File: src/rtl/dl_pkg.sv
// Shared types for the dl_skid_buf skid buffer.
package dl_pkg;

    // State encoding doubles as the occupancy count; 2'd3 is unused.
    typedef enum logic [1:0] {
        SB_EMPTY = 2'd0,
        SB_ONE   = 2'd1,
        SB_FULL  = 2'd2
    } dl_skid_state_t;

endpackage

File: src/rtl/dl_skid_buf_if.sv
// Handshake bundle for dl_skid_buf: upstream push side, downstream pop side, occupancy.
interface dl_skid_buf_if #(
    parameter int unsigned NUM_BITS = 32
);
    logic                in_valid;
    logic                in_ready;
    logic [NUM_BITS-1:0] in_data;
    logic                out_valid;
    logic                out_ready;
    logic [NUM_BITS-1:0] out_data;
    logic [1:0]          occupancy;

    modport slave (
        input  in_valid, in_data, out_ready,
        output in_ready, out_valid, out_data, occupancy
    );

    modport master (
        output in_valid, in_data, out_ready,
        input  in_ready, out_valid, out_data, occupancy
    );
endinterface

File: src/rtl/dl_reg_en_rst.sv
// Enable-loaded register with synchronous active-low reset to RST_VAL.
module dl_reg_en_rst #(
    parameter int unsigned         NUM_BITS = 32,
    parameter logic [NUM_BITS-1:0] RST_VAL  = '0
) (
    input  logic                clk,
    input  logic                rst_n,
    input  logic                en,
    input  logic [NUM_BITS-1:0] d,
    output logic [NUM_BITS-1:0] q
);

    // Reset dominates the load enable.
    always_ff @(posedge clk) begin
        if (!rst_n) begin
            q <= RST_VAL;
        end else if (en) begin
            q <= d;
        end
    end

endmodule

File: src/rtl/dl_skid_buf.sv
// Two-entry valid/ready skid buffer. in_ready depends only on state and rst;
// out_valid/out_data/occupancy are decoded from registered state only.
module dl_skid_buf
    import dl_pkg::*;
#(
    parameter int unsigned         NUM_BITS = 32,
    parameter logic [NUM_BITS-1:0] RST_VAL  = '0
) (
    input  logic          clk,
    input  logic          rst,
    dl_skid_buf_if.slave  bus
);

    dl_skid_state_t      state_q;
    dl_skid_state_t      state_d;
    logic                in_ready;
    logic                out_valid;
    logic                push;
    logic                pop;
    logic                load_main;
    logic                load_skid;
    logic                main_from_skid;
    logic [NUM_BITS-1:0] main_d;
    logic [NUM_BITS-1:0] main_q;
    logic [NUM_BITS-1:0] skid_q;

    // State register; reset discards any held beats.
    always_ff @(posedge clk) begin
        if (rst) begin
            state_q <= SB_EMPTY;
        end else begin
            state_q <= state_d;
        end
    end

    // Handshake decode, next state and data-register load strobes.
    always_comb begin
        state_d        = state_q;
        load_main      = 1'b0;
        load_skid      = 1'b0;
        main_from_skid = 1'b0;
        in_ready       = 1'b0;
        out_valid      = 1'b0;

        case (state_q)
            SB_EMPTY: begin
                in_ready = ~rst;
            end
            SB_ONE: begin
                in_ready  = ~rst;
                out_valid = 1'b1;
            end
            SB_FULL: begin
                out_valid = 1'b1;
            end
            default: ;
        endcase

        push = bus.in_valid & in_ready;
        pop  = out_valid & bus.out_ready;

        case (state_q)
            SB_EMPTY: begin
                if (push) begin
                    state_d   = SB_ONE;
                    load_main = 1'b1;
                end
            end
            SB_ONE: begin
                if (push && pop) begin
                    load_main = 1'b1;
                end else if (push) begin
                    state_d   = SB_FULL;
                    load_skid = 1'b1;
                end else if (pop) begin
                    state_d   = SB_EMPTY;
                end
            end
            SB_FULL: begin
                if (pop) begin
                    state_d        = SB_ONE;
                    load_main      = 1'b1;
                    main_from_skid = 1'b1;
                end
            end
            default: begin
                state_d = SB_EMPTY;
            end
        endcase
    end

    // Main register refills from the skid slot when draining out of FULL.
    always_comb begin
        main_d = main_from_skid ? skid_q : bus.in_data;
    end

    dl_reg_en_rst #(
        .NUM_BITS (NUM_BITS),
        .RST_VAL  (RST_VAL)
    ) u_main (
        .clk   (clk),
        .rst_n (~rst),
        .en    (load_main),
        .d     (main_d),
        .q     (main_q)
    );

    dl_reg_en_rst #(
        .NUM_BITS (NUM_BITS),
        .RST_VAL  (RST_VAL)
    ) u_skid (
        .clk   (clk),
        .rst_n (~rst),
        .en    (load_skid),
        .d     (bus.in_data),
        .q     (skid_q)
    );

    assign bus.in_ready  = in_ready;
    assign bus.out_valid = out_valid;
    assign bus.out_data  = main_q;
    assign bus.occupancy = state_q;

endmodule

File: src/flat_wrapper.sv
// flat-port wrapper written by rule: the top's interface ports become plain ports
module dl_skid_buf_flat import dl_pkg::*;
#(
    parameter int unsigned         NUM_BITS = 32,
    parameter logic [NUM_BITS-1:0] RST_VAL  = '0
)
  (clk, rst, bus_in_valid, bus_in_data, bus_out_ready, bus_in_ready, bus_out_valid, bus_out_data, bus_occupancy);
  dl_skid_buf_if #(.NUM_BITS(NUM_BITS)) bus_i ();
  input  logic clk;
  input  logic rst;
  input wire logic [$bits(bus_i.in_valid)-1:0] bus_in_valid;
  input wire logic [$bits(bus_i.in_data)-1:0] bus_in_data;
  input wire logic [$bits(bus_i.out_ready)-1:0] bus_out_ready;
  output wire logic [$bits(bus_i.in_ready)-1:0] bus_in_ready;
  output wire logic [$bits(bus_i.out_valid)-1:0] bus_out_valid;
  output wire logic [$bits(bus_i.out_data)-1:0] bus_out_data;
  output wire logic [$bits(bus_i.occupancy)-1:0] bus_occupancy;
  assign bus_i.in_valid = bus_in_valid;
  assign bus_i.in_data = bus_in_data;
  assign bus_i.out_ready = bus_out_ready;
  assign bus_in_ready = bus_i.in_ready;
  assign bus_out_valid = bus_i.out_valid;
  assign bus_out_data = bus_i.out_data;
  assign bus_occupancy = bus_i.occupancy;
  dl_skid_buf #(.NUM_BITS(NUM_BITS), .RST_VAL(RST_VAL)) u_core (.clk(clk), .rst(rst), .bus(bus_i));
endmodule
File: config.mk
export PLATFORM = ihp-sg13g2
export DESIGN_NAME = dl_skid_buf_flat
export DESIGN_NICKNAME = d
export VERILOG_FILES = /design/src/rtl/dl_pkg.sv /design/src/rtl/dl_skid_buf_if.sv /design/src/rtl/dl_reg_en_rst.sv /design/src/rtl/dl_skid_buf.sv /design/src/flat_wrapper.sv
export SDC_FILE = /design/constraint.sdc
export NUM_CORES = 1
export LEC_CHECK = 0
export ABC_AREA = 0
export BUFFER_PORTS_ARGS = -buffer_cell sg13g2_buf_2
export CORE_MARGIN = 25
export CORE_UTILIZATION = 25
export DETAILED_ROUTE_END_ITERATION = 7
export PLACE_DENSITY = 0.5
export RECOVER_POWER = 25
export SETUP_SLACK_MARGIN = 0.2
export SLEW_MARGIN = 10
export SYNTH_ARGS = -nofsm -noshare
export SYNTH_HDL_FRONTEND = slang
export SYNTH_SLANG_ARGS = --single-unit
File: constraint.sdc
create_clock -name clk -period 1.6 [get_ports clk]
set_input_delay 0.48 -clock clk [delete_from_list [all_inputs] [get_ports clk]]
set_output_delay 0.48 -clock clk [all_outputs]
set_load 0.005 [all_outputs]
==> out/summary.txt, run 1 <==
Unrepaired setup endpoints after global routing: no
Max VDD drop: 0.0114 V
Failing checks: fanout limit
Routed wl Metal3: 5.33 mm
Status: complete, but fails checks
Clock power share: 45.6%
Final worst setup slack: 0.331 ns
WP data arrival: 0.79 ns
Leakage power total: 934 nW
Via count: 2,685
WHS Path Cells: 2
Vias in the first global route: 2,901
Antenna cells: 0
CORE AREA: 0.0222 mm²
Final Net Count: 553
Post-CTS Setup Inserts: 0
Worst reg2reg path endpoint: u_core.u_main.q[10]
Max-Cap Viols: 0
Area after DPL: 0.00693 mm²
First-pass GRT wire length: 19.4 mm
Drt drc: 0
Initial Util: 25.7%
Crit path kind: flop to primary output
Die width: 201 µm
Cts bufs inserted: 17
Top Family by Delay on Critical Path: flip-flops
Routed Antenna Nets: 0
Avg Cell Area, Syn: 16.7 µm²
Clock buffer depth: 2
Slowest cell delay on critical path: 0.26 ns
Buffers & Inverters on Critical Path: 1
DP HPWL: 9.73 mm
Area Overhead vs Synth: 35.0%
Placer Congestion: 0.481
Pwr Density: 608 mW/mm²
DP Cell Count: 498
I/O pin total: 72
CTS tree: built
Reg clk slew, reported paths: 0.03 ns
Drt via density: 5.08
Die ar.: 0.0405 mm²
Net switching power: 0.000766 W
Clock Tree Root: buf_8
Post-Route WL: 12.0 mm
# Taps: 0
Reg-to-Reg Start: u_core.bus.occupancy[1]
Max-fanout violation count: 1
FP Rows: 39
Pre-CTS setup slack: 0.0960 ns
Type of the worst min-delay path: flop to flop
Critical path startpoint category: flop
Final setup fails: 0
Largest net degree at the start of global routing: 17
Cell area after layout: 0.00771 mm²
Pint: 0.00392 W
Total gr overflow: 0
Tmin final: 1.27 ns
Cells after Synth: 342
Final TNS setup: 0 ns
Sw frac: 16.4%
Distinct cells, synth: 21
Most used DFF post-synth: dfrbpq_1
Fillers: 1,493
H-tree depth reported by CTS: 4
Worst-path cell chain: xor2_1 > buf_2
Hold path startpoint: u_core.u_skid.q[16]
Worst clock skew: 0.00172 ns
Measured slew at the worst slew-check pin: 0.199 ns
Worst EP required: 1.12 ns
F_max: 0.788 GHz
Pins over their slew limit: 0
Number of synthesized register bits: 66
Drt wl/cell: 22.7 µm
Part of the cycle the worst path needs: 79.3%
Die height: 201 µm
Initial antenna violation count: 0
WHS Endpoint: u_core.u_skid.q[16]
Port buffer count: 71
Slowest cell on the critical path: dfrbpq_1
Total power: 0.00469 W
Gate power share: 4.7%
Metal2 Wirelength: 6.63 mm
CP Launch Point: u_core.bus.occupancy[1]
Final hold violation count: 0
Skew-Pair Late Insertion Delay: 0.29 ns
Total clock sinks: 66
Proportion of layout cells with a drive suffix above 1: 18.3%
GRT Overall Usage: 4.32%
Fin cells: 529
Critical Path End Type: primary output
Seq/Total Area, Yosys: 56.6%
Syn. warnings: 1
Slew HR: 92.0%
Reg2Reg Depth: 6
DR WL Metal4: 55 µm
DRT iter0 DRCs: 104
Worst-path maximum fanout: 8
Flop pwr share: 49.7%
Flop2flop setup slack: 0.34 ns
Synth Cell Area: 0.00571 mm²
TritonRoute pass-1 iters: 4
state kept, by name, summed over array words and instances (netlist names):
name / count
u_core.bus.occupancy: 2
u_core.u_main.q: 32
u_core.u_skid.q: 32
how the worst max path moves through the flow:
stage,endpoint,slack [ns],cells past startpoint
after floorplan,bus_in_ready,0.22,4
after global placement,u_core.u_main.q[25],0.14,7
after detailed placement,u_core.u_main.q[23],0.1,7
after CTS,u_core.u_main.q[10],0.29,6
after global routing,u_core.u_skid.q[20],0.20,6
final,bus_out_valid,0.33,2
layer usage:
metal   GRT usage (%)  share of wire (%)
Metal2           10.5                 55
Metal3           7.11                 44
Metal4         0.0222               0.46
Metal5              0                  0
cells in the mapped netlist, types with 3 or more instances:
| library cell | count | area (µm²) |
|---|---|---|
| buf_8 | 3 | 70.8 |
| buf_1 | 17 | 123 |
| a21oi_2 | 11 | 160 |
| buf_2 | 7 | 63.5 |
| dfrbpq_1 | 66 | 3230 |
| a21oi_1 | 56 | 508 |
| nand2_1 | 98 | 711 |
| a221oi_1 | 32 | 464 |
| nor2b_1 | 3 | 27.2 |
| inv_1 | 34 | 185 |
cells by family (layout without fill, tap and decap cells):
logic type / after synthesis / after routing / synth area share [%]
buffers and inverters: 63 / 185 / 8.26
other: 1 / 66 / 0.127
AO/OA/AOI/OAI: 100 / 100 / 20.0
flip-flops: 66 / 66 / 56.6
XOR/XNOR: 1 / 1 / 0.254
AND/OR/NAND/NOR: 111 / 111 / 14.8
placed cells by master (no fill, tap or decap):
master     n
buf_8      1
and2_1     1
nor3_2     1
buf_16    16
a221oi_1  32
a21oi_1   56
nor3_1     2
inv_1     48
nand2_1   98
nor2b_1    3
o21ai_1    1
nor2_1     2
nand2b_1   1
tiehi     66
xor2_1     1
dfrbpq_1  66
nand3_1    2
buf_2     66
buf_1     53
nand2b_2   1
a21oi_2   11
buf_4      1
power groups by stage:
stage | clock [W] | sequential, W | combinational (W)
floorplan | 0 | 0.00235 | 0.000118
global placement | 0 | 0.00235 | 0.000227
detailed placement | 0 | 0.00235 | 0.000229
CTS | 0.00219 | 0.00233 | 0.000229
global route | 0.00228 | 0.00233 | 0.000253
finish | 0.00214 | 0.00233 | 0.000220
area by class of cell:
| cell class | instances | area [µm²] | share of cell area [%] |
|---|---|---|---|
| multi-input cells | 212 | 1990 | 25.8 |
| tie cells | 66 | 479 | 6.21 |
| clock buffers | 17 | 749 | 9.71 |
| inverters | 34 | 185 | 2.40 |
| repair buffers | 120 | 998 | 12.9 |
| flip-flops and latches | 66 | 3230 | 41.9 |
| clock inverters | 14 | 76.2 | 0.988 |
through the flow:
step | utilization (%) | hold WS, ns
3_3_place_gp | 31.2 | 0.284
4_1_cts | 34.9 | 0.285
6_report | 34.7 | 0.295
2_1_floorplan | - | 0.276
5_1_grt | 34.7 | 0.308
3_5_place_dp | 31.2 | 0.291
what timing repair did:
item,4_1_cts,5_1_grt
setup endpoints to repair,0,2
gates resized for setup,0,1
hold buffers,0,0
tightest hold or removal path, delay by kind of cell, from the launching register on:
family | cells | cell delay (ns)
flops | 1 | 0.17
compound gates | 1 | 0.05
simple gates | 1 | 0.03
Note: power is estimated with default switching activity, not from simulation.
==> run 2, diff against run 1 <==
- ABC_AREA: 0 -> 1
- clock period: 1.6 -> 1.1 ns (I/O delays scaled with it)
==> run 2 against run 1 <==
Compared with the run above: the run ends with fanout limit, setup timing unresolved; global-route usage is 0.37 points higher; worst setup slack worse by 0.38 ns; non-clock buffer count is 67 higher; sequential power is 52% higher; critical path depth is 1 higher; register-to-register slack worse by 0.37 ns; critical path type unchanged.
==> out/summary.txt, run 2 <==
Status: complete, but fails checks
Failing checks: fanout limit, setup timing
Port buffer count: 71
Part of the cycle the worst path needs: 104%
Max VDD drop: 0.0142 V
Most frequent cell after synthesis: nand2_1
Final TNS setup: -0.453 ns
I/O pin total: 72
Distinct cells, synth: 20
DRT iter0 DRCs: 145
Synth Cell Area: 0.00679 mm²
Drt via density: 4.74
Seq/Total Area, Yosys: 47.6%
CTS tree: built
Routed Antenna Nets: 0
# Taps: 0
Final hold violation count: 0
F_max: 0.873 GHz
Die width: 215 µm
CTS Hold Bufs: 0
Fin cells: 697
Leakage power total: 1100 nW
Final worst setup slack: -0.0450 ns
Syn. warnings: 1
TritonRoute pass-1 iters: 4
Tmin final: 1.14 ns
GRT Overall Usage: 4.69%
Placer Congestion: 0.507
First-pass GRT wire length: 23.4 mm
Cts bufs inserted: 17
Worst-path maximum fanout: 6
Clock buffer depth: 2
Commonest cells after routing, fill and taps aside: 71 x buf_1, 66 x buf_2, 66 x tiehi
Final Net Count: 721
DP HPWL: 11.7 mm
Skew-Pair Late Insertion Delay: 0.30 ns
Number of synthesized register bits: 66
Pins over their slew limit: 0
Crit path kind: flop to primary output
CORE AREA: 0.0267 mm²
Fillers: 1,750
Synth area leaders: dfrbpq_1 48%, nor2b_1 8.7%, nand2_1 7.3%
Reg clk slew, reported paths: 0.03 ns
Dominant cell type by area after synthesis: dfrbpq_1
Slew HR: 90.6%
Max-Cap Viols: 0
Drt drc: 0
Critical Path End Type: primary output
Pwr Density: 744 mW/mm²
Most used DFF post-synth: dfrbpq_1
Max-fanout violation count: 1
Area Overhead vs Synth: 50.9%
Vias in the first global route: 3,513
Avg Cell Area, Syn: 15.3 µm²
Measured slew at the worst slew-check pin: 0.236 ns
WP data arrival: 0.81 ns
Largest net degree at the start of global routing: 17
Unrepaired setup endpoints after global routing: yes
DP Cell Count: 621
Final setup fails: 32
Synth top area share: 47.6%
Initial Util: 25.4%
Cells after Synth: 445
List of most frequent post-synthesis cells: 68 x nand2_1, 66 x dfrbpq_1, 65 x nor2b_1
Pre-CTS setup slack: -0.202 ns
Drt wl/cell: 21.8 µm
Clock Tree Root: buf_8
Total gr overflow: 0
Type of the worst min-delay path: primary input to flop
Proportion of layout cells with a drive suffix above 1: 37.4%
Worst clock skew: 0.00596 ns
FP Rows: 43
Total clock sinks: 66
H-tree depth reported by CTS: 4
Via count: 3,301
Commonest non-fill, non-tap cell in the layout: buf_1
Antenna cells: 0
Post-Route WL: 15.2 mm
Initial antenna violation count: 0
Worst EP required: 0.77 ns
Hold_ws: 0.173 ns
Die height: 215 µm
Critical path startpoint category: flop
Die ar.: 0.0461 mm²
run 2: cell count changes in the layout (fill, tap and decap cells not counted), moves of 29 or more:
| cell | before | now |
|---|---|---|
| buf_8 | 1 | 42 |
| nand2_2 | 0 | 36 |
| nand3_1 | 2 | 35 |
| nor3_2 | 1 | 30 |
| nor2b_1 | 3 | 51 |
| nor2_2 | 0 | 35 |
| a221oi_1 | 32 | 0 |
| nand2_1 | 98 | 35 |
| nor2_1 | 2 | 32 |
run 2: area by class of cell:
type,instances,area (µm²),share of cell area [%]
clock buffer,17,749,7.32
inverter,38,221,2.16
multi-input combinational,309,3100,30.3
timing repair buffer,187,2370,23.1
clock inverter,14,76.2,0.744
sequential,66,3250,31.7
tie,66,479,4.68
run 2: timing repair:
item | CTS | global route
pin swaps | 6 | 2
setup endpoints to repair | 101 | 102
cloned | 0 | 0
gates resized for setup | 44 | 21
setup buffers | 38 | 7
run 2: report_power, final:
group	total, W	switching (W)	internal, W
Sequential	0.00353	0.0000527	0.00348
Combinational	0.000968	0.000432	0.000536
Clock	0.00312	0.000902	0.00221
Total	0.00762	0.00139	0.00623
run 2: path summary, 6_finish.rpt:
check	from	end	slack, ns	depth (start not counted)
worst max-delay path	u_core.bus.occupancy[1]	bus_out_valid	-0.04	3
worst min-delay path	rst	u_core.bus.occupancy[1]	0.17	2
worst max register to register	u_core.bus.occupancy[1]	u_core.u_main.q[9]	-0.03	10
worst min register to register	u_core.u_skid.q[13]	u_core.u_skid.q[13]	0.30	2
run 2: cells by family (layout without fill, tap and decap cells):
group | after synthesis | in the layout | synth area share (%)
buf+inv | 69 | 256 | 9.38
compound gates | 35 | 35 | 4.68
flops | 66 | 66 | 47.6
xor+xnor | 1 | 1 | 0.214
other cells | 1 | 66 | 0.107
simple gates | 273 | 273 | 38.0
run 2: stage by stage:
stage          utilization (%)  area (µm²)  power [W]
5_1_grt                   38.4       10200    0.00794
3_5_place_dp              32.1        8570    0.00436
4_1_cts                   37.8       10100    0.00766
6_report                  38.4       10200    0.00762
3_3_place_gp              32.1        8570    0.00436
2_1_floorplan                -        7430    0.00402
run 2: critical path: stages, from the launching register on:
cell,delay (ns)
dfrbpq_2,0.21
xor2_1,0.14
buf_1,0.09
buf_2,0.08
run 2: metal layers:
metal	vias to the layer above	GRT usage, %	wire, µm
Metal1	1880	-	-
Metal2	1398	11.6	8440
Metal3	23	7.47	6610
Metal4	0	0.0673	117
Metal5	-	0	0
==> run 3, diff against run 2 <==
- SETUP_SLACK_MARGIN: 0.2 -> 0.02
==> run 3 against run 2 <==
Compared with the run above: the flow still finishes with violations (fanout limit, setup timing); non-clock buffer count shrank 26; register-to-register slack lost 0.02 ns; clock skew grew 0.0017 ns; sequential power is essentially flat; largest cell class unchanged.
==> out/summary.txt, run 3 (synthesis gave the netlist of run 2 again) <==
Status: complete, but fails checks
Failing checks: fanout limit, setup timing
Clock buffer depth: 2
FP Rows: 43
WP data arrival: 0.83 ns
Max-fanout violation count: 1
Clock power share: 41.2%
Die ar.: 0.0461 mm²
Reg clk slew, reported paths: 0.03 ns
Worst clock skew: 0.00765 ns
Leakage power total: 1110 nW
Worst EP required: 0.77 ns
Net switching power: 0.00141 W
Commonest non-fill, non-tap cell in the layout: buf_2
Total gr overflow: 0
Max-Cap Viols: 0
# Taps: 0
Area after DPL: 0.00860 mm²
Total clock sinks: 66
First-pass GRT wire length: 22.8 mm
Antenna cells: 0
Die width: 215 µm
Critical Path End Type: primary output
Max VDD drop: 0.00565 V
CTS Hold Bufs: 0
Clock Tree Root: buf_8
Area Overhead vs Synth: 49.9%
CTS tree: built
Type of the worst min-delay path: primary input to flop
Sw frac: 18.5%
Via count: 3,233
I/O pin total: 72
GRT Overall Usage: 4.49%
Commonest cells after routing, fill and taps aside: 74 x buf_2, 66 x tiehi, 64 x dfrbpq_1
Port buffer count: 71
Metal2 global-route usage: 11.1%
Drt wl/cell: 22.2 µm
Pre-CTS setup slack: -0.238 ns
Final hold violation count: 0
DP Cell Count: 626
Proportion of layout cells with a drive suffix above 1: 42.5%
Crit path kind: flop to primary output
Metal4 usage: 0.00962%
Initial antenna violation count: 0
Vias in the first global route: 3,479
Die height: 215 µm
Placer Congestion: 0.511
Pins over their slew limit: 0
Final worst setup slack: -0.0588 ns
TritonRoute pass-1 iters: 4
Final setup fails: 27
Routed Antenna Nets: 0
Core Util, Final: 38.1%
Post-Route WL: 14.9 mm
Final Net Count: 695
F_max: 0.863 GHz
Top Usage Layer GRT: Metal2
CORE AREA: 0.0267 mm²
Critical path startpoint category: flop
Drt drc: 0
Fin cells: 671
Largest net degree at the start of global routing: 17
Gate power share: 12.4%
H-tree depth reported by CTS: 4
DP HPWL: 11.8 mm
DRT iter0 DRCs: 122
Flop pwr share: 46.4%
Pint: 0.00621 W
Worst-path maximum fanout: 3
Cell area after layout: 0.0102 mm²
Measured slew at the worst slew-check pin: 0.244 ns
Metal3 GRT Util: 7.20%
Unrepaired setup endpoints after global routing: yes
Cts bufs inserted: 17
Slew HR: 90.3%
Pwr Density: 749 mW/mm²
Total power: 0.00761 W
Part of the cycle the worst path needs: 105%
Skew-Pair Late Insertion Delay: 0.30 ns
Tmin final: 1.16 ns
Initial Util: 25.4%
Drt via density: 4.82
==> run 3: cell types whose count changed in the layout (fill, tap and decap cells not counted), moves of 3 or more <==
cell,delta
nor2b_2,+7
buf_2,+8
dfrbpq_1,+5
a21oi_2,+12
dfrbpq_2,-5
buf_4,+4
buf_8,-6
buf_1,-34
nor2b_1,-7
nor2_2,+3
a21oi_1,-12
nor2_1,-3
==> run 3: critical path, cell delays in order (launching register included) <==
cell and delay, ns:
dfrbpq_2 0.20, xor2_1 0.15, buf_1 0.10, buf_2 0.08
==> run 3: power groups by stage <==
stage               combinational, W  clock, W  sequential [W]
finish                      0.000945   0.00314         0.00353
detailed placement          0.000812         0         0.00356
global route                 0.00105   0.00331         0.00354
CTS                         0.000891   0.00322         0.00353
floorplan                   0.000469         0         0.00355
global placement            0.000804         0         0.00356
==> run 3: path summary, 6_finish.rpt <==
| check | slack [ns] | end | startpoint | depth (start not counted) |
|---|---|---|---|---|
| max | -0.06 | bus_out_valid | u_core.bus.occupancy[0] | 3 |
| max reg2reg | -0.05 | u_core.u_main.q[31] | u_core.bus.occupancy[0] | 10 |
| min reg2reg | 0.31 | u_core.u_skid.q[7] | u_core.u_skid.q[7] | 2 |
| min | 0.23 | u_core.u_skid.q[3] | bus_in_data[3] | 3 |
==> run 3: through the flow <==
| stage | TNS (ns) | hold WS [ns] |
|---|---|---|
| 3_5_place_dp | -9.50 | 0.299 |
| 4_1_cts | -0.847 | 0.202 |
| 2_1_floorplan | -0.271 | 0.283 |
| 6_report | -0.827 | 0.233 |
| 5_1_grt | -4.16 | 0.204 |
| 3_3_place_gp | -8.98 | 0.295 |
==> run 3: area by class of cell <==
cell class / instances / area, µm²
Clock buffer: 17 / 749
Clock inverter: 14 / 76.2
Fill cell: 1718 / 16500
Inverter: 38 / 225
Multi-Input combinational cell: 309 / 3210
Sequential cell: 66 / 3240
Tie cell: 66 / 479
Timing Repair Buffer: 161 / 2200
==> run 3: layer usage <==
metal   wire (µm)  part of all wire, %  up-vias
Metal1          -                    -     1826
Metal2       8410                   57     1383
Metal3       6400                   43       24
Metal4         61                 0.41        0
Metal5          0                    0        -
==> run 3: what timing repair did <==
item / in CTS / in global routing
endpoints found under the setup margin: 54 / 69
gates resized for setup: 35 / 59
hold endpoints to repair: 0 / 0
pin swaps: 6 / 6
setup buffers: 12 / 5
